This run uses the IHP SG13G2 PDK with a modified .lib file. The gates' delay, capacitance and power values were changed, so the results differ from those of the original IHP SG13G2. The other PDK files (.lef, .gds, wire RC) are unchanged.

==> src/rtl/neuron_pkg.sv <==
// rtl/neuron_pkg.sv - shared widths, saturation limits and state encoding for neuron_accumulator
package neuron_pkg;

  localparam int DATA_WIDTH = 32;

  localparam logic [DATA_WIDTH-1:0] SAT_MAX = 32'h7FFF_FFFF;
  localparam logic [DATA_WIDTH-1:0] SAT_MIN = 32'h8000_0000;

  typedef enum logic [1:0] {
    IDLE   = 2'd0,
    ACCUM  = 2'd1,
    OUTPUT = 2'd2
  } neuron_state_t;

endpackage

==> src/rtl/sat_clamp.sv <==
// rtl/sat_clamp.sv - clamps a wide signed value into the signed 32-bit range
module sat_clamp
  import neuron_pkg::*;
#(
  parameter int IN_WIDTH = 40
) (
  input  logic signed [IN_WIDTH-1:0]   din,
  output logic        [DATA_WIDTH-1:0] dout
);

  // Bits from the 32-bit sign position upward; the value fits when they all agree.
  logic [IN_WIDTH-DATA_WIDTH:0] upper;

  // Pass the low word through when it fits, otherwise clamp by the sign of the input.
  always_comb begin
    upper = din[IN_WIDTH-1:DATA_WIDTH-1];
    if ((&upper) || !(|upper)) begin
      dout = din[DATA_WIDTH-1:0];
    end else if (din[IN_WIDTH-1]) begin
      dout = SAT_MIN;
    end else begin
      dout = SAT_MAX;
    end
  end

endmodule

==> src/rtl/neuron_accumulator.sv <==
// rtl/neuron_accumulator.sv - sums N_INPUTS products plus bias, saturates, optional ReLU (macro NEURON_RELU_EN)
module neuron_accumulator
  import neuron_pkg::*;
#(
  parameter int N_INPUTS  = 4,
  parameter int ACC_WIDTH = 40
) (
  input  logic                  clk,
  input  logic                  rst,
  input  logic [DATA_WIDTH-1:0] in_data,
  input  logic                  in_valid,
  output logic                  in_ready,
  input  logic [DATA_WIDTH-1:0] bias,
  output logic [DATA_WIDTH-1:0] out_data,
  output logic                  out_valid,
  input  logic                  out_ready,
  output logic                  busy
);

  localparam int CNT_W = $clog2(N_INPUTS + 1);

  neuron_state_t               state, state_nxt;
  logic signed [ACC_WIDTH-1:0] acc, acc_nxt;
  logic        [CNT_W-1:0]     cnt, cnt_nxt;
  logic signed [ACC_WIDTH-1:0] sext_in, sext_bias;
  logic        [DATA_WIDTH-1:0] sat_val, res_val;
  logic                        beat;

  // Handshake flags decode the state register only, so no input reaches an output combinationally.
  assign in_ready  = (state != OUTPUT);
  assign out_valid = (state == OUTPUT);
  assign busy      = (state != IDLE);
  assign beat      = in_valid && in_ready;

  assign sext_in   = {{(ACC_WIDTH-DATA_WIDTH){in_data[DATA_WIDTH-1]}}, in_data};
  assign sext_bias = {{(ACC_WIDTH-DATA_WIDTH){bias[DATA_WIDTH-1]}}, bias};

  // Next state, running sum and beat count; bias is folded in only on the first beat of a group.
  always_comb begin
    state_nxt = state;
    acc_nxt   = acc;
    cnt_nxt   = cnt;
    case (state)
      IDLE: begin
        if (beat) begin
          acc_nxt   = sext_bias + sext_in;
          cnt_nxt   = CNT_W'(1);
          state_nxt = (N_INPUTS == 1) ? OUTPUT : ACCUM;
        end
      end
      ACCUM: begin
        if (beat) begin
          acc_nxt = acc + sext_in;
          cnt_nxt = cnt + CNT_W'(1);
          if (cnt_nxt == CNT_W'(N_INPUTS)) begin
            state_nxt = OUTPUT;
          end
        end
      end
      OUTPUT: begin
        if (out_ready) begin
          state_nxt = IDLE;
          cnt_nxt   = '0;
        end
      end
      default: begin
        state_nxt = IDLE;
      end
    endcase
  end

  // Saturate the sum as it will stand after this edge, so the result is ready on OUTPUT entry.
  sat_clamp #(
    .IN_WIDTH(ACC_WIDTH)
  ) u_sat (
    .din (acc_nxt),
    .dout(sat_val)
  );

  // Optional rectification of the saturated value.
  always_comb begin
`ifdef NEURON_RELU_EN
    res_val = sat_val[DATA_WIDTH-1] ? '0 : sat_val;
`else
    res_val = sat_val;
`endif
  end

  // State register.
  always_ff @(posedge clk) begin
    if (rst) begin
      state <= IDLE;
    end else begin
      state <= state_nxt;
    end
  end

  // Datapath registers; the result is captured once on entry to OUTPUT and held until the next group.
  always_ff @(posedge clk) begin
    if (rst) begin
      acc      <= '0;
      cnt      <= '0;
      out_data <= '0;
    end else begin
      acc <= acc_nxt;
      cnt <= cnt_nxt;
      if ((state != OUTPUT) && (state_nxt == OUTPUT)) begin
        out_data <= res_val;
      end
    end
  end

endmodule
==> config.mk <==
export PLATFORM = ihp-sg13g2
export DESIGN_NAME = neuron_accumulator
export DESIGN_NICKNAME = d
export VERILOG_FILES = /design/src/rtl/neuron_pkg.sv /design/src/rtl/sat_clamp.sv /design/src/rtl/neuron_accumulator.sv
export SDC_FILE = /design/constraint.sdc
export NUM_CORES = 1
export LEC_CHECK = 0
export BUFFER_PORTS_ARGS = -buffer_cell sg13g2_buf_4
export CORE_MARGIN = 22
export CORE_UTILIZATION = 63
export CTS_BUF_LIST = sg13g2_buf_4 sg13g2_buf_8 sg13g2_buf_16
export CTS_CLUSTER_DIAMETER = 40
export DETAILED_ROUTE_END_ITERATION = 8
export LIB_FILES = /design/modified/sg13g2_stdcell_typ_1p20V_25C.lib
export PLACE_DENSITY = 0.84
export SLEW_MARGIN = 15
export SYNTH_ARGS = -nofsm -noshare
export SYNTH_HDL_FRONTEND = slang
export SYNTH_HIERARCHICAL = 1
export SYNTH_SLANG_ARGS = --single-unit
==> constraint.sdc <==
create_clock -name clk -period 2.8 [get_ports clk]
set_input_delay 0.56 -clock clk [delete_from_list [all_inputs] [get_ports clk]]
set_output_delay 0.56 -clock clk [all_outputs]
set_load 0.01 [all_outputs]
==> ihp-sg13g2_excerpts/config.mk <==
# Some lines of ihp-sg13g2/config.mk
# The design's config.mk overrides what is set with ?=.
export DONT_USE_CELLS += \
sg13g2_lgcp_1 \
sg13g2_sighold \
sg13g2_slgcp_1 \
sg13g2_dfrbp_2
export IO_PLACER_V ?= Metal2
export IO_PLACER_H ?= Metal3
export MIN_ROUTING_LAYER    ?= Metal2
export MAX_ROUTING_LAYER    ?= Metal5
==> ihp-sg13g2_excerpts/tech.lef <==
# Some lines of ihp-sg13g2/lef/sg13g2_tech.lef
LAYER Metal1
  TYPE ROUTING ;
  DIRECTION HORIZONTAL ;
  PITCH 0.42 ;
  WIDTH 0.16 ;
END Metal1
LAYER Metal2
  TYPE ROUTING ;
  DIRECTION VERTICAL ;
  PITCH 0.48 ;
  WIDTH 0.20 ;
END Metal2
LAYER Metal3
  TYPE ROUTING ;
  DIRECTION HORIZONTAL ;
  PITCH 0.42 ;
  WIDTH 0.20 ;
END Metal3
LAYER Metal4
  TYPE ROUTING ;
  DIRECTION VERTICAL ;
  PITCH 0.48 ;
  WIDTH 0.20 ;
END Metal4
LAYER Metal5
  TYPE ROUTING ;
  DIRECTION HORIZONTAL ;
  PITCH 0.42 ;
  WIDTH 0.20 ;
END Metal5
# Some lines of ihp-sg13g2/lef/sg13g2_stdcell.lef
SITE CoreSite
  CLASS CORE ;
  SIZE 0.48 BY 3.78 ;
END CoreSite
==> ihp-sg13g2_excerpts/setRC.tcl <==
# Some lines of ihp-sg13g2/setRC.tcl
# kohm/um and pF/um, for estimates until the routed wires are extracted.
set_layer_rc -layer Metal2 -resistance 2.53519E-03 -capacitance 1.69121E-04
set_layer_rc -layer Metal3 -resistance 1.54329E-03 -capacitance 1.82832E-04
set_layer_rc -layer Metal4 -resistance 6.31424E-04 -capacitance 1.66454E-04
set_layer_rc -layer Metal5 -resistance 6.84051E-04 -capacitance 8.57431E-05
set_wire_rc -signal -resistance 2.07259E-03 -capacitance 1.73072E-04
set_wire_rc -clock -resistance 2.48603E-03 -capacitance 1.44812E-04
==> ihp-sg13g2_excerpts/modified/cells.lib <==
/* modified .lib (not the original values) */
/* Excerpt of the modified library that the flow read. It holds, for a selection of cell families,
   the type with the most total area after synthesis of the first run. Some cells of the worst setup
   path after layout of the first run are included. Delay tables are given for some arcs of that
   path, cut to the rows and columns near its slews and loads. Where several tables fit an arc's
   edges, the slowest sets its delay; tables that set no delay on this path are left out. Further
   tables are examples, with their first few index points only. Everything else is left out. */
/* /design/modified/sg13g2_stdcell_typ_1p20V_25C.lib (modified) */
library (sg13g2_stdcell_typ_1p20V_25C) {
  delay_model : table_lookup;
  capacitive_load_unit (1,pf);
  leakage_power_unit : "1pW";
  time_unit : "1ns";
  voltage_unit : "1V";
  input_threshold_pct_fall : 50;
  input_threshold_pct_rise : 50;
  nom_voltage : 1.2;
  output_threshold_pct_fall : 50;
  output_threshold_pct_rise : 50;
  slew_lower_threshold_pct_fall : 20;
  slew_lower_threshold_pct_rise : 20;
  slew_upper_threshold_pct_fall : 80;
  slew_upper_threshold_pct_rise : 80;
  power_lut_template (POWER_7x7ds1) {
    variable_1 : input_transition_time;
    variable_2 : total_output_net_capacitance;
  }
  lu_table_template (TIMING_DELAY_7x7ds1) {
    variable_1 : input_net_transition;
    variable_2 : total_output_net_capacitance;
  }
  power_lut_template (passive_POWER_7x1ds1) {
    variable_1 : input_transition_time;
  }
  cell (sg13g2_a21oi_1) {
    area : 9.072;
    cell_leakage_power : 133.938;
    pin (Y) {
      direction : "output";
      function : "!((A1*A2)+B1)";
      internal_power () {
        related_pin : "B1";
        rise_power (POWER_7x7ds1) {
          index_1 ("0.0186, 0.0966");
          index_2 ("0.001, 0.0234, 0.039");
          values ( \
            "0.00235911, 0.00282981, 0.00278639", \
            "0.00229658, 0.00256801, 0.00261854" \
          );
        }
      }
    }
    pin (A1) {
      direction : "input";
      capacitance : 0.00244128;
      rise_capacitance : 0.0024186;
      fall_capacitance : 0.00246396;
    }
    pin (A2) {
      direction : "input";
      capacitance : 0.00247009;
      rise_capacitance : 0.00250761;
      fall_capacitance : 0.00243256;
    }
    pin (B1) {
      direction : "input";
      capacitance : 0.00233141;
      rise_capacitance : 0.00238853;
      fall_capacitance : 0.00227431;
    }
  }
  cell (sg13g2_a21oi_2) {
    area : 14.5152;
    pin (Y) {
      direction : "output";
      function : "!((A1*A2)+B1)";
      timing () {
        related_pin : "A2";
        timing_sense : negative_unate;
        timing_type : combinational;
        cell_fall (TIMING_DELAY_7x7ds1) {
          index_1 ("0.0186, 0.0966");
          index_2 ("0.001, 0.0468, 0.078");
          values ( \
            "0.0447976, 0.151718, 0.222272", \
            "0.0755706, 0.192843, 0.263957" \
          );
        }
      }
    }
    pin (A1) {
      direction : "input";
      capacitance : 0.00470856;
      rise_capacitance : 0.00466407;
      fall_capacitance : 0.00475305;
    }
    pin (A2) {
      direction : "input";
      capacitance : 0.00492503;
      rise_capacitance : 0.0049988;
      fall_capacitance : 0.00485125;
    }
    pin (B1) {
      direction : "input";
      capacitance : 0.00456849;
      rise_capacitance : 0.00468314;
      fall_capacitance : 0.00445383;
    }
  }
  cell (sg13g2_and2_1) {
    area : 9.072;
    cell_leakage_power : 268.34;
    pin (X) {
      direction : "output";
      function : "(A*B)";
      timing () {
        related_pin : "A";
        timing_sense : positive_unate;
        timing_type : combinational;
        cell_rise (TIMING_DELAY_7x7ds1) {
          index_1 ("0.0186, 0.0966");
          index_2 ("0.001, 0.0234");
          values ( \
            "0.0596677, 0.121574", \
            "0.0886385, 0.151421" \
          );
        }
      }
    }
    pin (A) {
      direction : "input";
      capacitance : 0.00236458;
      rise_capacitance : 0.00236626;
      fall_capacitance : 0.00236289;
    }
    pin (B) {
      direction : "input";
      capacitance : 0.00235859;
      rise_capacitance : 0.00240823;
      fall_capacitance : 0.00230895;
    }
  }
  cell (sg13g2_buf_1) {
    area : 7.2576;
    cell_leakage_power : 271.38;
    pin (X) {
      direction : "output";
      function : "A";
    }
    pin (A) {
      direction : "input";
      capacitance : 0.00199178;
      rise_capacitance : 0.0020176;
      fall_capacitance : 0.00196596;
    }
  }
  cell (sg13g2_buf_4) {
    area : 14.5152;
    pin (X) {
      direction : "output";
      function : "A";
      timing () {
        related_pin : "A";
        timing_sense : positive_unate;
        timing_type : combinational;
        cell_rise (TIMING_DELAY_7x7ds1) {
          index_1 ("0.0186, 0.0966, 0.174");
          index_2 ("0.001, 0.0936");
          values ( \
            "0.0573988, 0.118642", \
            "0.0911752, 0.153377", \
            "0.115076, 0.179281" \
          );
        }
      }
    }
    pin (A) {
      direction : "input";
      capacitance : 0.00325789;
      rise_capacitance : 0.0033961;
      fall_capacitance : 0.0031197;
    }
  }
  cell (sg13g2_dfrbpq_1) {
    area : 48.9888;
    cell_leakage_power : 678.986;
    pin (Q) {
      direction : "output";
      function : "IQ";
      timing () {
        related_pin : "CLK";
        timing_sense : non_unate;
        timing_type : rising_edge;
        cell_rise (TIMING_DELAY_7x7ds1) {
          index_1 ("0.0186, 0.0966, 0.174");
          index_2 ("0.001, 0.0234");
          values ( \
            "0.164128, 0.232634", \
            "0.203577, 0.272687", \
            "0.23053, 0.299513" \
          );
        }
      }
    }
    pin (CLK) {
      direction : "input";
      capacitance : 0.00240962;
      rise_capacitance : 0.00258333;
      fall_capacitance : 0.00220696;
      internal_power () {
        rise_power (passive_POWER_7x1ds1) {
          index_1 ("0.0186, 0.0966");
          values ( \
            "0.00839557, 0.00810198" \
          );
        }
      }
    }
    pin (D) {
      direction : "input";
      capacitance : 0.00123507;
      rise_capacitance : 0.00122629;
      fall_capacitance : 0.00124386;
    }
    pin (RESET_B) {
      direction : "input";
      capacitance : 0.00442539;
      rise_capacitance : 0.00443403;
      fall_capacitance : 0.00441819;
    }
    ff (IQ,IQN) {
      clear : "RESET_B'";
      clocked_on : "CLK";
      next_state : "D";
    }
  }
  cell (sg13g2_inv_1) {
    area : 5.4432;
    cell_leakage_power : 146.797;
    pin (Y) {
      direction : "output";
      function : "!(A)";
      timing () {
        related_pin : "A";
        timing_sense : negative_unate;
        timing_type : combinational;
        cell_fall (TIMING_DELAY_7x7ds1) {
          index_1 ("0.0966, 0.174, 0.3294");
          index_2 ("0.001, 0.0234");
          values ( \
            "0.0317474, 0.09428", \
            "0.0403254, 0.121516", \
            "0.0511745, 0.162272" \
          );
        }
      }
    }
    pin (A) {
      direction : "input";
      capacitance : 0.00312552;
      rise_capacitance : 0.00318193;
      fall_capacitance : 0.00306912;
    }
  }
  cell (sg13g2_mux2_1) {
    area : 18.144;
    cell_leakage_power : 448.337;
    pin (X) {
      direction : "output";
      function : "(!S*A0)+(S*A1)";
      timing () {
        related_pin : "S";
        timing_sense : positive_unate;
        timing_type : combinational;
        when : "(!A0 * A1)";
        cell_fall (TIMING_DELAY_7x7ds1) {
          index_1 ("0.0186, 0.0966, 0.174");
          index_2 ("0.001, 0.0234");
          values ( \
            "0.0865848, 0.139282", \
            "0.110976, 0.163856", \
            "0.12855, 0.182506" \
          );
        }
      }
      timing () {
        related_pin : "S";
        timing_sense : negative_unate;
        timing_type : combinational;
        when : "(A0 * !A1)";
        cell_fall (TIMING_DELAY_7x7ds1) {
          index_1 ("0.0186, 0.0966");
          index_2 ("0.001, 0.0234");
          values ( \
            "0.110886, 0.163747", \
            "0.137594, 0.190398" \
          );
        }
      }
    }
    pin (A0) {
      direction : "input";
      capacitance : 0.00222444;
      rise_capacitance : 0.00225841;
      fall_capacitance : 0.00219046;
    }
    pin (A1) {
      direction : "input";
      capacitance : 0.00230769;
      rise_capacitance : 0.00234152;
      fall_capacitance : 0.00227386;
    }
    pin (S) {
      direction : "input";
      capacitance : 0.00404025;
      rise_capacitance : 0.00407727;
      fall_capacitance : 0.00400322;
    }
  }
  cell (sg13g2_nand2_1) {
    area : 7.2576;
    cell_leakage_power : 174.678;
    pin (Y) {
      direction : "output";
      function : "!(A*B)";
      timing () {
        related_pin : "A";
        timing_sense : negative_unate;
        timing_type : combinational;
        cell_rise (TIMING_DELAY_7x7ds1) {
          index_1 ("0.0186, 0.0966");
          index_2 ("0.001, 0.0234");
          values ( \
            "0.0206734, 0.0790429", \
            "0.0397721, 0.117857" \
          );
        }
      }
      internal_power () {
        related_pin : "B";
        rise_power (POWER_7x7ds1) {
          index_1 ("0.0186, 0.0966, 0.174");
          index_2 ("0.001, 0.0234");
          values ( \
            "0.0017647, 0.00189817", \
            "0.00162669, 0.00177502", \
            "0.00173194, 0.00171923" \
          );
        }
      }
    }
    pin (A) {
      direction : "input";
      capacitance : 0.00253962;
      rise_capacitance : 0.00257632;
      fall_capacitance : 0.00250291;
    }
    pin (B) {
      direction : "input";
      capacitance : 0.00262075;
      rise_capacitance : 0.00272451;
      fall_capacitance : 0.00251698;
    }
  }
  cell (sg13g2_nor2_1) {
    area : 7.2576;
    cell_leakage_power : 179.944;
    pin (Y) {
      direction : "output";
      function : "!(A+B)";
    }
    pin (A) {
      direction : "input";
      capacitance : 0.00255417;
      rise_capacitance : 0.00253023;
      fall_capacitance : 0.00257811;
    }
    pin (B) {
      direction : "input";
      capacitance : 0.00245201;
      rise_capacitance : 0.00251393;
      fall_capacitance : 0.00239009;
    }
  }
  cell (sg13g2_nor4_2) {
    area : 21.7728;
    pin (Y) {
      direction : "output";
      function : "!(A+B+C+D)";
      timing () {
        related_pin : "B";
        timing_sense : negative_unate;
        timing_type : combinational;
        cell_rise (TIMING_DELAY_7x7ds1) {
          index_1 ("0.0186, 0.0966");
          index_2 ("0.001, 0.0468");
          values ( \
            "0.0734174, 0.263034", \
            "0.0909227, 0.281457" \
          );
        }
      }
    }
    pin (A) {
      direction : "input";
      capacitance : 0.00483746;
      rise_capacitance : 0.00478157;
      fall_capacitance : 0.00489334;
    }
    pin (B) {
      direction : "input";
      capacitance : 0.00480241;
      rise_capacitance : 0.00478784;
      fall_capacitance : 0.00481698;
    }
    pin (C) {
      direction : "input";
      capacitance : 0.00476453;
      rise_capacitance : 0.00478813;
      fall_capacitance : 0.00474093;
    }
    pin (D) {
      direction : "input";
      capacitance : 0.00464853;
      rise_capacitance : 0.00480369;
      fall_capacitance : 0.00449338;
    }
  }
  cell (sg13g2_o21ai_1) {
    area : 9.072;
    cell_leakage_power : 160.833;
    pin (Y) {
      direction : "output";
      function : "!((A1+A2)*B1)";
      timing () {
        related_pin : "A1";
        timing_sense : negative_unate;
        timing_type : combinational;
        cell_rise (TIMING_DELAY_7x7ds1) {
          index_1 ("0.0186, 0.0966");
          index_2 ("0.001, 0.0234, 0.039");
          values ( \
            "0.0507995, 0.169957, 0.251548", \
            "0.0724647, 0.194584, 0.276391" \
          );
        }
      }
    }
    pin (A1) {
      direction : "input";
      capacitance : 0.0034727;
      rise_capacitance : 0.00356811;
      fall_capacitance : 0.00337729;
    }
    pin (A2) {
      direction : "input";
      capacitance : 0.00344082;
      rise_capacitance : 0.00363337;
      fall_capacitance : 0.00324827;
    }
    pin (B1) {
      direction : "input";
      capacitance : 0.00330592;
      rise_capacitance : 0.00339861;
      fall_capacitance : 0.00321323;
    }
  }
  cell (sg13g2_or2_1) {
    area : 9.072;
    cell_leakage_power : 211.407;
    pin (X) {
      direction : "output";
      function : "(A+B)";
      timing () {
        related_pin : "A";
        timing_sense : positive_unate;
        timing_type : combinational;
        cell_rise (TIMING_DELAY_7x7ds1) {
          index_1 ("0.0186, 0.0966, 0.174");
          index_2 ("0.001, 0.0234");
          values ( \
            "0.0400204, 0.0868621", \
            "0.0664066, 0.11362", \
            "0.0834229, 0.131253" \
          );
        }
      }
    }
    pin (A) {
      direction : "input";
      capacitance : 0.00187625;
      rise_capacitance : 0.00186907;
      fall_capacitance : 0.00188342;
    }
    pin (B) {
      direction : "input";
      capacitance : 0.00174581;
      rise_capacitance : 0.00178521;
      fall_capacitance : 0.00170641;
    }
  }
  cell (sg13g2_tiehi) {
    area : 7.2576;
    cell_leakage_power : 71.4213;
    pin (L_HI) {
      direction : "output";
      function : "1";
    }
  }
  cell (sg13g2_xnor2_1) {
    area : 14.5152;
    cell_leakage_power : 447.964;
    pin (Y) {
      direction : "output";
      function : "!(A^B)";
      timing () {
        related_pin : "A";
        timing_sense : non_unate;
        timing_type : combinational;
        cell_rise (TIMING_DELAY_7x7ds1) {
          index_1 ("0.0186, 0.0966, 0.174");
          index_2 ("0.001, 0.0234, 0.039");
          values ( \
            "0.0397092, 0.136083, 0.201733", \
            "0.0598146, 0.159566, 0.225482", \
            "0.0723045, 0.179848, 0.246333" \
          );
        }
      }
    }
    pin (A) {
      direction : "input";
      capacitance : 0.00455365;
      rise_capacitance : 0.00458053;
      fall_capacitance : 0.00452677;
    }
    pin (B) {
      direction : "input";
      capacitance : 0.00412153;
      rise_capacitance : 0.00413878;
      fall_capacitance : 0.00410428;
    }
  }
}
Results with the modified .lib:
Cells and area after synthesis of the first run, for the excerpt's cell types
{"lib_cell": "dfrbpq_1", "n": 77, "total_area_um2": 3772.1}
{"lib_cell": "a21oi_1", "n": 125, "total_area_um2": 1134.0}
{"lib_cell": "nand2_1", "n": 156, "total_area_um2": 1132.2}
{"lib_cell": "o21ai_1", "n": 110, "total_area_um2": 997.9}
{"lib_cell": "xnor2_1", "n": 65, "total_area_um2": 943.5}
{"lib_cell": "nor2_1", "n": 127, "total_area_um2": 921.7}
{"lib_cell": "buf_1", "n": 99, "total_area_um2": 718.5}
{"lib_cell": "inv_1", "n": 98, "total_area_um2": 533.4}
{"lib_cell": "mux2_1", "n": 24, "total_area_um2": 435.5}
{"lib_cell": "and2_1", "n": 36, "total_area_um2": 326.6}
{"lib_cell": "or2_1", "n": 33, "total_area_um2": 299.4}
{"lib_cell": "buf_4", "n": 14, "total_area_um2": 203.2}
{"lib_cell": "a21oi_2", "n": 4, "total_area_um2": 58.1}
{"lib_cell": "nor4_2", "n": 1, "total_area_um2": 21.8}
{"lib_cell": "tiehi", "n": 1, "total_area_um2": 7.3}
{"lib_cell": "other types (21)", "n": 465, "total_area_um2": 5357.4}
{"lib_cell": "all cells", "n": 1435, "total_area_um2": 16862.5}

Slew, load and delay along the final worst setup path of the first run
Loads are pin plus wire capacitance. Wire resistance can move a delay away from a plain table lookup.
{"block": "layout_path_start", "path_type": "input -> register", "port_arrival_ns": 0.5600}
{"lib_cell": "buf_4", "arc": "A -> X", "edges": "fall -> fall", "wire_delay_in_ns": 0.0002, "input_transition_ns": 0.0003, "fanout": 3, "output_load_pF": 0.0123, "arc_delay_ns": 0.0498, "out_arrival_ns": 0.6099}
{"lib_cell": "a22oi_1", "arc": "A1 -> Y", "edges": "fall -> rise", "wire_delay_in_ns": 0.0001, "input_transition_ns": 0.0190, "fanout": 2, "output_load_pF": 0.0135, "arc_delay_ns": 0.1401, "out_arrival_ns": 0.7502}
{"lib_cell": "inv_1", "arc": "A -> Y", "edges": "rise -> fall", "wire_delay_in_ns": 0.0003, "input_transition_ns": 0.1598, "fanout": 1, "output_load_pF": 0.0028, "arc_delay_ns": 0.0449, "out_arrival_ns": 0.7953}
{"lib_cell": "a21o_1", "arc": "A2 -> X", "edges": "fall -> fall", "wire_delay_in_ns": 0.0000, "input_transition_ns": 0.0312, "fanout": 2, "output_load_pF": 0.0117, "arc_delay_ns": 0.1499, "out_arrival_ns": 0.9453}
{"lib_cell": "a221oi_1", "arc": "B1 -> Y", "edges": "fall -> rise", "wire_delay_in_ns": 0.0002, "input_transition_ns": 0.0570, "fanout": 1, "output_load_pF": 0.0066, "arc_delay_ns": 0.1746, "out_arrival_ns": 1.1200}
{"lib_cell": "buf_2", "arc": "A -> X", "edges": "rise -> rise", "wire_delay_in_ns": 0.0001, "input_transition_ns": 0.1623, "fanout": 3, "output_load_pF": 0.0161, "arc_delay_ns": 0.1116, "out_arrival_ns": 1.2318}
{"lib_cell": "and4_2", "arc": "D -> X", "edges": "rise -> rise", "wire_delay_in_ns": 0.0003, "input_transition_ns": 0.0387, "fanout": 2, "output_load_pF": 0.0102, "arc_delay_ns": 0.1757, "out_arrival_ns": 1.4077}
{"lib_cell": "a21oi_2", "arc": "A2 -> Y", "edges": "rise -> fall", "wire_delay_in_ns": 0.0001, "input_transition_ns": 0.0491, "fanout": 2, "output_load_pF": 0.0063, "arc_delay_ns": 0.0697, "out_arrival_ns": 1.4775}
{"lib_cell": "a22oi_1", "arc": "B1 -> Y", "edges": "fall -> rise", "wire_delay_in_ns": 0.0001, "input_transition_ns": 0.0566, "fanout": 1, "output_load_pF": 0.0046, "arc_delay_ns": 0.1028, "out_arrival_ns": 1.5804}
{"lib_cell": "buf_4", "arc": "A -> X", "edges": "rise -> rise", "wire_delay_in_ns": 0.0000, "input_transition_ns": 0.0898, "fanout": 6, "output_load_pF": 0.0367, "arc_delay_ns": 0.1117, "out_arrival_ns": 1.6922}
{"lib_cell": "mux2_1", "arc": "S -> X", "edges": "rise -> fall", "wire_delay_in_ns": 0.0010, "input_transition_ns": 0.0433, "fanout": 1, "output_load_pF": 0.0060, "arc_delay_ns": 0.1312, "out_arrival_ns": 1.8243}
{"lib_cell": "mux2_1", "arc": "S -> X", "edges": "fall -> fall", "wire_delay_in_ns": 0.0001, "input_transition_ns": 0.0340, "fanout": 1, "output_load_pF": 0.0030, "arc_delay_ns": 0.0960, "out_arrival_ns": 1.9204}
{"lib_cell": "a221oi_1", "arc": "B1 -> Y", "edges": "fall -> rise", "wire_delay_in_ns": 0.0000, "input_transition_ns": 0.0289, "fanout": 2, "output_load_pF": 0.0121, "arc_delay_ns": 0.2185, "out_arrival_ns": 2.1389}
{"lib_cell": "inv_1", "arc": "A -> Y", "edges": "rise -> fall", "wire_delay_in_ns": 0.0001, "input_transition_ns": 0.2341, "fanout": 2, "output_load_pF": 0.0089, "arc_delay_ns": 0.0774, "out_arrival_ns": 2.2164}
{"lib_cell": "nor4_2", "arc": "B -> Y", "edges": "fall -> rise", "wire_delay_in_ns": 0.0001, "input_transition_ns": 0.0559, "fanout": 1, "output_load_pF": 0.0036, "arc_delay_ns": 0.0927, "out_arrival_ns": 2.3091}
{"lib_cell": "and2_1", "arc": "A -> X", "edges": "rise -> rise", "wire_delay_in_ns": 0.0000, "input_transition_ns": 0.0672, "fanout": 1, "output_load_pF": 0.0087, "arc_delay_ns": 0.0992, "out_arrival_ns": 2.4084}
{"lib_cell": "buf_8", "arc": "A -> X", "edges": "rise -> rise", "wire_delay_in_ns": 0.0000, "input_transition_ns": 0.0436, "fanout": 8, "output_load_pF": 0.0469, "arc_delay_ns": 0.0691, "out_arrival_ns": 2.4776}
{"lib_cell": "buf_8", "arc": "A -> X", "edges": "rise -> rise", "wire_delay_in_ns": 0.0005, "input_transition_ns": 0.0294, "fanout": 2, "output_load_pF": 0.0053, "arc_delay_ns": 0.0508, "out_arrival_ns": 2.5289}
{"lib_cell": "buf_2", "arc": "A -> X", "edges": "rise -> rise", "wire_delay_in_ns": 0.0000, "input_transition_ns": 0.0137, "fanout": 8, "output_load_pF": 0.0277, "arc_delay_ns": 0.0763, "out_arrival_ns": 2.6052}
{"lib_cell": "a22oi_1", "arc": "A2 -> Y", "edges": "rise -> fall", "wire_delay_in_ns": 0.0004, "input_transition_ns": 0.0531, "fanout": 1, "output_load_pF": 0.0060, "arc_delay_ns": 0.0918, "out_arrival_ns": 2.6974}
{"lib_cell": "nand2_1", "arc": "A -> Y", "edges": "fall -> rise", "wire_delay_in_ns": 0.0001, "input_transition_ns": 0.0771, "fanout": 1, "output_load_pF": 0.0063, "arc_delay_ns": 0.0522, "out_arrival_ns": 2.7497}
{"lib_cell": "a21oi_1", "arc": "A1 -> Y", "edges": "rise -> fall", "wire_delay_in_ns": 0.0001, "input_transition_ns": 0.0455, "fanout": 1, "output_load_pF": 0.0048, "arc_delay_ns": 0.0728, "out_arrival_ns": 2.8226}
{"block": "layout_path_end", "t_arrival_ns": 2.8226, "required_ns": 2.8845, "setup_slack_ns": 0.0619}

Results with the modified .lib:
==> flow_summary.yaml, run 1 <==
place:
  dp_slack_ns: -0.1372
  portBuffers: 102
  dp.final_hpwl_um: 31540
  gp_congestion: 0.5173
  placed_area_um2: 18670
  dp_cells: 1626
worst_hold_path:
  whs_path_depth: 2
  worstHoldPathType: "reg -> reg"
  min_to: "out_data[17]$_SDFFE_PP0P_"
  min_from: "out_data[17]$_SDFFE_PP0P_"
final_layout:
  nets: 1721
  n_antenna_cell: 0
  nFillCells: 1349
  fin_cells: 1654
  synthToLayoutAreaGrowth_pct: 15.79
  drive_gt1_share_pct: 9.190
  final_area_um2: 19530
  utilization_pct: 73.62
drt:
  metal2Wirelength_um: 20190
  num_vias: 10533
  ant_nets: 0
  drt-initial-drc-count: 700
  route.detailed.drc: 0
  metal3_length_um: 15320
  wl_per_cell_um: 23.23
  dr_wl_metal4_um: 2892
  routed.top_layer: "Metal5"
  via_per_inst: 6.368
  drt-pass1-iter-count: 4
  drt-total-wl_um: 38420
synth:
  syn_area_um2: 16860
  synthTopCellsByCount: "nand2_1 (156), nor2_1 (127), a21oi_1 (125), o21ai_1 (110), buf_1 (99)"
  yosysMostFrequentCell: "nand2_1"
  syn_inst: 1435
  yosysSeqAreaShare_pct: 22.37
  synth_top_area_cell: "dfrbpq_1"
  ys_warn_count: 4
  synth.area.top_cells: "dfrbpq_1 (22%), a21oi_1 (6.7%), nand2_1 (6.7%)"
  synth_top_area_share_pct: 22.37
  syn_avg_cell_area_um2: 11.75
  synthDistinctLibCells: 36
  ys_ff_latch: 77
  synthFlopType: "dfrbpq_1"
setup_path:
  crit_path_end_kind: "flop"
  required_ns: 2.88
  worst_ep_arrival_time_ns: 2.82
  crit_fanout: 8
  reg2reg_from: "acc[11]$_SDFF_PP0_"
  worstReg2RegEnd: "out_data[25]$_SDFFE_PP0P_"
  rr_worst_depth: 21
  path_class: "in -> reg"
  r2r_slack_ns: 0.16
  start_kind: "input port"
clocking:
  clock-sinks: 77
  clkTransAtPathRegs_ns: 0.02
  cts_root_buf: "buf_8"
  h-tree-depth: 4
  cts_made_buffers: 17
  clock_path_buffers: 2
  cts_hold_buf: 0
  cts_tree: "done"
  clk_latency_ns: 0.22
floorplanning:
  die_h_um: 207.6
  die_w_um: 207.6
  initial_utilization_pct: 63.58
  nWellTaps: 0
  die_area_um2: 43100
  rows: 43
  ioPinCount: 103
  coreArea_um2: 26530
outcome:
  violations: "fanout limit"
  outcome: "finished, violations left"
timing:
  fin_crit_ns: 2.738
  skew_ns: 0.005315
  worst_slack_ns: 0.06187
  worst_pin_slew_ns: 0.4034
  period_share_pct: 97.79
  fanout_violations: 1
  fmax_mhz: 365.2
  drv_slew: 0
  final-setup-viol-count: 0
  relSlewSlack_pct: 83.91
  hold_viol: 0
grt:
  antenna_found_initial: 0
  grt_use_total_pct: 11.89
  overflow: 0
  grt_max_degree: 17
  grt_pass1_vias: 9713
  grt_pass1_wl_um: 61110
power_and_ir_drop:
  p_leak_nw: 850.8
  powerDensity_nw_per_um2: 191.2
  ir_worst_vdd_v: 0.007866
run:
  maxCapViolCount: 0
==> cell families (layout without fill, tap and decap cells) <==
family,Yosys count,in the layout,share of synthesized area [%]
AOI/OAI and AO/OA,371,371,22.71
xor gates and xnor gates,98,98,8.436
buffers and inverters,252,395,12.48
DFF,77,77,22.37
muxes,24,24,2.582
other,1,77,0.04304
and+or+nand+nor,612,612,31.38
==> per-layer routing <==
layer / global-route usage [%] / vias to the layer above
Metal3: 16.73 / 528
Metal5: 0 / -
Metal1: - / 5330
Metal4: 0.2191 / 8
Metal2: 32.47 / 4667
==> cells in the final DEF, fill, tap and decap left out, drive strengths merged, types with 29 or more instances in the layout <==
master    n
buf     293
nand2   157
a21oi   129
nor2    128
o21ai   110
inv     102
nand3    88
dfrbpq   77
tiehi    77
xnor2    65
a22oi    61
a221oi   42
nor3     39
and2     36
nor2b    33
or2      33
xor2     33
a21o     29
==> through the flow <==
stage | TNS, ns | total power, mW | hold slack (ns)
floorplan | 0 | 2.074 | 0.2839
global placement | 0 | 2.320 | 0.2934
detailed placement | -1.445 | 2.348 | 0.2974
CTS | 0 | 3.715 | 0.3033
global route | -0.07290 | 3.912 | 0.3165
finish | 0 | 3.733 | 0.3002
==> critical path, cell delays in order <==
cell and delay, ns:
buf_4 0.05, a22oi_1 0.14, inv_1 0.04, a21o_1 0.15, a221oi_1 0.17, buf_2 0.11
and4_2 0.18, a21oi_2 0.07, a22oi_1 0.10, buf_4 0.11, mux2_1 0.13, mux2_1 0.10
a221oi_1 0.22, inv_1 0.08, nor4_2 0.09, and2_1 0.10, buf_8 0.07, buf_8 0.05
buf_2 0.08, a22oi_1 0.09, nand2_1 0.05, a21oi_1 0.07
==> state kept, by name, summed over array words and instances (netlist names) <==
| register | cells |
|---|---|
| acc | 40 |
| out_data | 32 |
| state | 2 |
| cnt | 3 |
==> cell type report <==
class	count	area, um2	area share, %
Clock buffer	17	749.3	3.837
Inverter	99	544.3	2.787
Multi-Input combinational cell	1105	11010	56.38
Clock inverter	3	16.33	0.08362
Sequential cell	77	3772	19.32
Tie cell	77	558.8	2.862
Timing Repair Buffer	276	2878	14.74
==> where the power goes <==
group	total (mW)	internal, mW	switching [mW]
Combinational	1.13	0.518	0.609
Sequential	1.25	1.20	0.0551
Clock	1.35	1.01	0.340
Total	3.73	2.73	1.00
==> worst max path at each step <==
stage	start	endpoint	slack, ns	cells past startpoint
after floorplan	in_data[12]	out_data[27]$_SDFFE_PP0P_	0.21	20
after global placement	in_data[0]	out_data[8]$_SDFFE_PP0P_	0.01	20
after detailed placement	in_data[11]	out_data[28]$_SDFFE_PP0P_	-0.14	22
after CTS	in_data[11]	out_data[25]$_SDFFE_PP0P_	0.07	22
after global routing	in_data[11]	out_data[25]$_SDFFE_PP0P_	-0.04	22
final	in_data[11]	out_data[25]$_SDFFE_PP0P_	0.06	22
==> repair_timing <==
item,in CTS,in global routing
gates resized for setup,0,5
setup buffers,0,8
setup endpoints to repair,0,14
Power figures use the tool's default switching activity.
==> inputs of run 2 (changes only) <==
--- a/config.mk
+++ b/config.mk
@@ -6,13 +6,15 @@
 export NUM_CORES = 1
 export LEC_CHECK = 0
 export BUFFER_PORTS_ARGS = -buffer_cell sg13g2_buf_4
+export CELL_PAD_IN_SITES_DETAIL_PLACEMENT = 1
+export CELL_PAD_IN_SITES_GLOBAL_PLACEMENT = 1
 export CORE_MARGIN = 22
-export CORE_UTILIZATION = 63
+export CORE_UTILIZATION = 47
 export CTS_BUF_LIST = sg13g2_buf_4 sg13g2_buf_8 sg13g2_buf_16
 export CTS_CLUSTER_DIAMETER = 40
 export DETAILED_ROUTE_END_ITERATION = 8
 export LIB_FILES = /design/modified/sg13g2_stdcell_typ_1p20V_25C.lib
-export PLACE_DENSITY = 0.84
+export PLACE_DENSITY_LB_ADDON = 0.1
 export SLEW_MARGIN = 15
 export SYNTH_ARGS = -nofsm -noshare
 export SYNTH_HDL_FRONTEND = slang
Results with the modified .lib:
==> flow_summary.yaml, run 2 (synthesis results as in run 1) <==
outcome:
  outcome: "finished, violations left"
  violations: "fanout limit"
grt:
  grt_pass1_vias: 10793
  antenna_found_initial: 0
  grt_use_total_pct: 11.10
  overflow: 0
  grt_max_degree: 17
  grt_pass1_wl_um: 71880
final_layout:
  synthToLayoutAreaGrowth_pct: 19.37
  drive_gt1_share_pct: 10.44
  largest_register_ffs: 40
  regMostFlops: "acc"
  final_area_um2: 20130
  reg_top3: "acc (40), out_data (32), cnt (3)"
  n_antenna_cell: 0
  utilization_pct: 57.47
  final_cell_mix: "buf_1 (189), nand2_1 (155), nor2_1 (127)"
  final_common_cell: "buf_1"
  nets: 1781
setup_path:
  rr_worst_depth: 21
  worst_ep_arrival_time_ns: 2.86
  path_class: "in -> reg"
  crit_fanout: 7
  start_kind: "input port"
  required_ns: 2.88
  crit_path_end_kind: "flop"
floorplanning:
  nWellTaps: 0
  ioPinCount: 103
  initial_utilization_pct: 48.15
  die_h_um: 233.4
  coreArea_um2: 35030
  die_area_um2: 54490
  rows: 49
  die_w_um: 233.4
drt:
  dr_wl_metal4_um: 2357
  wl_per_cell_um: 26.74
  via_per_inst: 6.267
  ant_nets: 0
  drt-initial-drc-count: 597
  metal3_length_um: 17900
  route.detailed.drc: 0
  routed.top_layer: "Metal4"
  metal2Wirelength_um: 25580
  drt-total-wl_um: 45840
  drt-pass1-iter-count: 5
  num_vias: 10742
timing:
  fanout_violations: 1
  fin_crit_ns: 2.773
  period_share_pct: 99.05
  fmax_mhz: 360.6
  rsz0062_at_grt: "yes"
  worst_pin_slew_ns: 0.3644
  drv_slew: 0
  relSlewSlack_pct: 85.47
  hold_viol: 0
  setup_tns_ns: 0
  holdWs_ns: 0.3026
  skew_ns: 0.008487
  final-setup-viol-count: 0
clocking:
  clock-sinks: 77
  clock_path_buffers: 2
  cts_hold_buf: 0
  clk_latency_ns: 0.22
  cts_root_buf: "buf_8"
  cts_tree: "done"
  clkTransAtPathRegs_ns: 0.02
  cts_made_buffers: 17
  h-tree-depth: 4
worst_hold_path:
  whs_path_depth: 2
  worstHoldPathType: "reg -> reg"
place:
  gp_congestion: 0.5153
  portBuffers: 102
  placed_area_um2: 19160
  dp.final_hpwl_um: 37970
power_and_ir_drop:
  p_leak_nw: 1232
  total_power_mw: 3.845
  ir_worst_vdd_v: 0.005655
  powerDensity_nw_per_um2: 191.0
run:
  maxCapViolCount: 0
[run 2: metrics by stage]
stage | cells | setup WS (ns)
floorplan | 1511 | 0.2118
global placement | 1682 | -0.003210
detailed placement | 1682 | -0.1368
CTS | 1702 | 0.06878
global route | 1714 | -0.09785
finish | 1714 | 0.02665
[run 2: worst paths after layout]
check	start	slack [ns]	endpoint
setup reg to reg	acc[11]$_SDFF_PP0_	0.12	out_data[25]$_SDFFE_PP0P_
hold reg to reg	out_data[2]$_SDFFE_PP0P_	0.30	out_data[2]$_SDFFE_PP0P_
setup / recovery	in_data[11]	0.03	out_data[25]$_SDFFE_PP0P_
hold / removal	out_data[2]$_SDFFE_PP0P_	0.30	out_data[2]$_SDFFE_PP0P_
[run 2: metal layers]
metal   GRT usage [%]  vias to the layer above
Metal3          15.50                      313
Metal4         0.5798                        0
Metal5              0                        -
Metal2          30.02                     4972
Metal1              -                     5457
[run 2: layout make-up]
type / count / area, um2
Clock buffer: 17 / 749.3
Clock inverter: 3 / 16.33
Fill cell: 2724 / 14900
Inverter: 99 / 544.3
Multi-Input combinational cell: 1105 / 11020
Sequential cell: 77 / 3772
Tie cell: 77 / 558.8
Timing Repair Buffer: 336 / 3469
[run 2: worst max-delay path, stage by stage]
cell,delay (ns)
buf_4,0.05
a22oi_1,0.11
inv_1,0.04
a21o_1,0.15
a221oi_1,0.17
buf_2,0.11
and4_2,0.16
a21oi_2,0.08
a22oi_1,0.10
buf_2,0.11
buf_1,0.07
mux2_1,0.13
mux2_1,0.10
a221oi_1,0.11
inv_1,0.08
and4_1,0.17
buf_8,0.08
buf_16,0.05
nand3_1,0.11
a22oi_1,0.17
nand2_1,0.07
a21oi_1,0.08
[run 2: repair_timing]
action / in CTS / in global routing
setup buffers: 0 / 12
endpoints found under the setup margin: 0 / 26
resized for setup: 0 / 12
[run 2: power by group]
part / switching (mW) / internal [mW]
logic: 0.663 / 0.558
registers: 0.0574 / 1.20
clock network: 0.355 / 1.01
==> inputs of run 3 (changes only) <==
--- a/config.mk
+++ b/config.mk
@@ -14,7 +14,7 @@
 export CTS_CLUSTER_DIAMETER = 40
 export DETAILED_ROUTE_END_ITERATION = 8
 export LIB_FILES = /design/modified/sg13g2_stdcell_typ_1p20V_25C.lib
-export PLACE_DENSITY_LB_ADDON = 0.1
+export PLACE_DENSITY = 0.88
 export SLEW_MARGIN = 15
 export SYNTH_ARGS = -nofsm -noshare
 export SYNTH_HDL_FRONTEND = slang
==> constraint.sdc (replaced) <==
create_clock -name clk -period 2.88 [get_ports clk]
set_input_delay 0.576 -clock clk [delete_from_list [all_inputs] [get_ports clk]]
set_output_delay 0.576 -clock clk [all_outputs]
set_load 0.01 [all_outputs]
Results with the modified .lib:
==> flow_summary.yaml, run 3 (synthesis results as in run 1) <==
drt:
  drt-total-wl_um: 45570
  metal3_length_um: 17790
  drt-pass1-iter-count: 5
  num_vias: 10628
  drt-initial-drc-count: 646
  via_per_inst: 6.418
  route.detailed.drc: 0
  wl_per_cell_um: 27.52
  ant_nets: 0
  dr_wl_metal4_um: 2726
  metal2Wirelength_um: 25040
grt:
  grt_max_degree: 17
  grt_pass1_vias: 10441
  grt_pass1_wl_um: 70800
  antenna_found_initial: 0
  overflow: 0
  grt_use_total_pct: 10.89
setup_path:
  path_cells: "buf_4 > a21o_1 > nand3_1 > o21ai_1 > buf_2 > buf_1 > o21ai_1 > a21o_1 > a21oi_2 > buf_1 > a221oi_1 > o21ai_1 > buf_1 > nand4_1 > nand4_1 > buf_1 > and4_1 > buf_2 > buf_4 > nand3_1 > a22oi_1 > nand2_1 > a21oi_1"
  path_common_cell: "buf_1"
  start_kind: "input port"
  required_ns: 2.96
  crit_fanout: 8
  cp_slowest_cell: "a21o_1"
  worst_ep_arrival_time_ns: 2.85
  crit_path_end_kind: "flop"
  path_class: "in -> reg"
  critPathMaxStageDelay_ns: 0.19
timing:
  worst_pin_slew_ns: 0.3661
  drv_slew: 0
  period_share_pct: 96.35
  fmax_mhz: 360.4
  skew_ns: 0.006997
  final-setup-viol-count: 0
  fin_crit_ns: 2.775
  relSlewSlack_pct: 85.40
  worst_slack_ns: 0.1050
  fanout_violations: 1
  hold_viol: 0
floorplanning:
  initial_utilization_pct: 48.15
  coreArea_um2: 35030
  die_area_um2: 54490
  nWellTaps: 0
  rows: 49
  ioPinCount: 103
  die_h_um: 233.4
  die_w_um: 233.4
power_and_ir_drop:
  p_seq_share_pct: 33.2
  pwr-share-clk_pct: 35.9
  powerDensity_nw_per_um2: 188.3
  p_leak_nw: 1257
  p_sw_mw: 1.033
  p_sw_share_pct: 28.01
  total_power_mw: 3.686
  combPwrFrac_pct: 30.9
  internal_power_mw: 2.653
  ir_worst_vdd_v: 0.006403
run:
  maxCapViolCount: 0
clocking:
  cts_made_buffers: 17
  h-tree-depth: 4
  cts_tree: "done"
  clk_latency_ns: 0.22
  clkTransAtPathRegs_ns: 0.02
  cts_hold_buf: 0
  clock-sinks: 77
  clock_path_buffers: 2
  cts_root_buf: "buf_8"
final_layout:
  drive_gt1_share_pct: 9.662
  final_cell_mix: "nand2_1 (155), buf_1 (148), nor2_1 (127)"
  regMostFlops: "acc"
  nets: 1723
  synthToLayoutAreaGrowth_pct: 16.07
  final_area_um2: 19580
  largest_register_ffs: 40
  final_common_cell: "nand2_1"
  n_antenna_cell: 0
  reg_top3: "acc (40), out_data (32), cnt (3)"
  nFillCells: 2714
place:
  placed_area_um2: 18700
  dp.final_hpwl_um: 36790
  dp_slack_ns: -0.06229
  portBuffers: 102
  gp_congestion: 0.5326
outcome:
  violations: "fanout limit"
  outcome: "finished, violations left"
worst_hold_path:
  worstHoldPathType: "reg -> reg"
## run 3: cell types whose count changed in the layout (fill, tap and decap cells not counted), moves of 2 or more
cell,change
nor4_2,-2
buf_8,-3
nor4_1,+2
buf_1,-41
buf_2,-13
## run 3: final cells by class
| class | instances | area [um2] | area share (%) |
|---|---|---|---|
| clock inverter | 3 | 16.33 | 0.08342 |
| clock buffer | 17 | 749.3 | 3.828 |
| tie | 77 | 558.8 | 2.855 |
| timing repair buffer | 278 | 2938 | 15.01 |
| multi-input combinational | 1105 | 11000 | 56.18 |
| sequential | 77 | 3772 | 19.27 |
| inverter | 99 | 544.3 | 2.781 |
## run 3: power by group through the flow
| stage | Combinational, mW | Clock (mW) | Sequential [mW] |
|---|---|---|---|
| final | 1.14 | 1.32 | 1.23 |
| after global routing | 1.25 | 1.38 | 1.23 |
| after floorplan | 0.833 | 0 | 1.18 |
| after global placement | 1.05 | 0 | 1.23 |
| after detailed placement | 1.09 | 0 | 1.23 |
| after CTS | 1.11 | 1.34 | 1.22 |
## run 3: through the flow
step | hold WS (ns) | instances | utilization (%) | setup TNS (ns)
after floorplan | 0.2839 | 1511 | - | 0
after global placement | 0.2974 | 1625 | 53.39 | 0
after detailed placement | 0.2964 | 1625 | 53.39 | -0.5056
after CTS | 0.3050 | 1645 | 55.57 | 0
after global routing | 0.3171 | 1656 | 55.88 | -0.09901
final | 0.3012 | 1656 | 55.88 | 0
## run 3: worst paths after layout
path / from / end / slack, ns / cells past startpoint
setup / recovery: in_data[0] / out_data[21]$_SDFFE_PP0P_ / 0.11 / 23
hold / removal: out_data[20]$_SDFFE_PP0P_ / out_data[20]$_SDFFE_PP0P_ / 0.30 / 2
setup reg to reg: acc[0]$_SDFF_PP0_ / out_data[21]$_SDFFE_PP0P_ / 0.25 / 22
hold reg to reg: out_data[20]$_SDFFE_PP0P_ / out_data[20]$_SDFFE_PP0P_ / 0.30 / 2
## run 3: routing by layer
layer / global-route usage [%] / part of all wire, % / vias up
Metal1: - / - / 5328
Metal2: 29.42 / 55 / 4937
Metal3: 15.06 / 39 / 361
Metal4: 0.7892 / 6.0 / 2
Metal5: 0 / 0.018 / -
## run 3: what timing repair did
item                                    CTS  global route
resized for setup                         0             7
setup buffers                             0            11
endpoints found under the setup margin    0            25
endpoints found under the hold margin     0             0
## run 3: critical path, delay by kind of cell
kind	cells	cell delay, ns
buffers and inverters	8	0.62
AO/OA/AOI/OAI	9	1.04
AND/OR/NAND/NOR	6	0.61
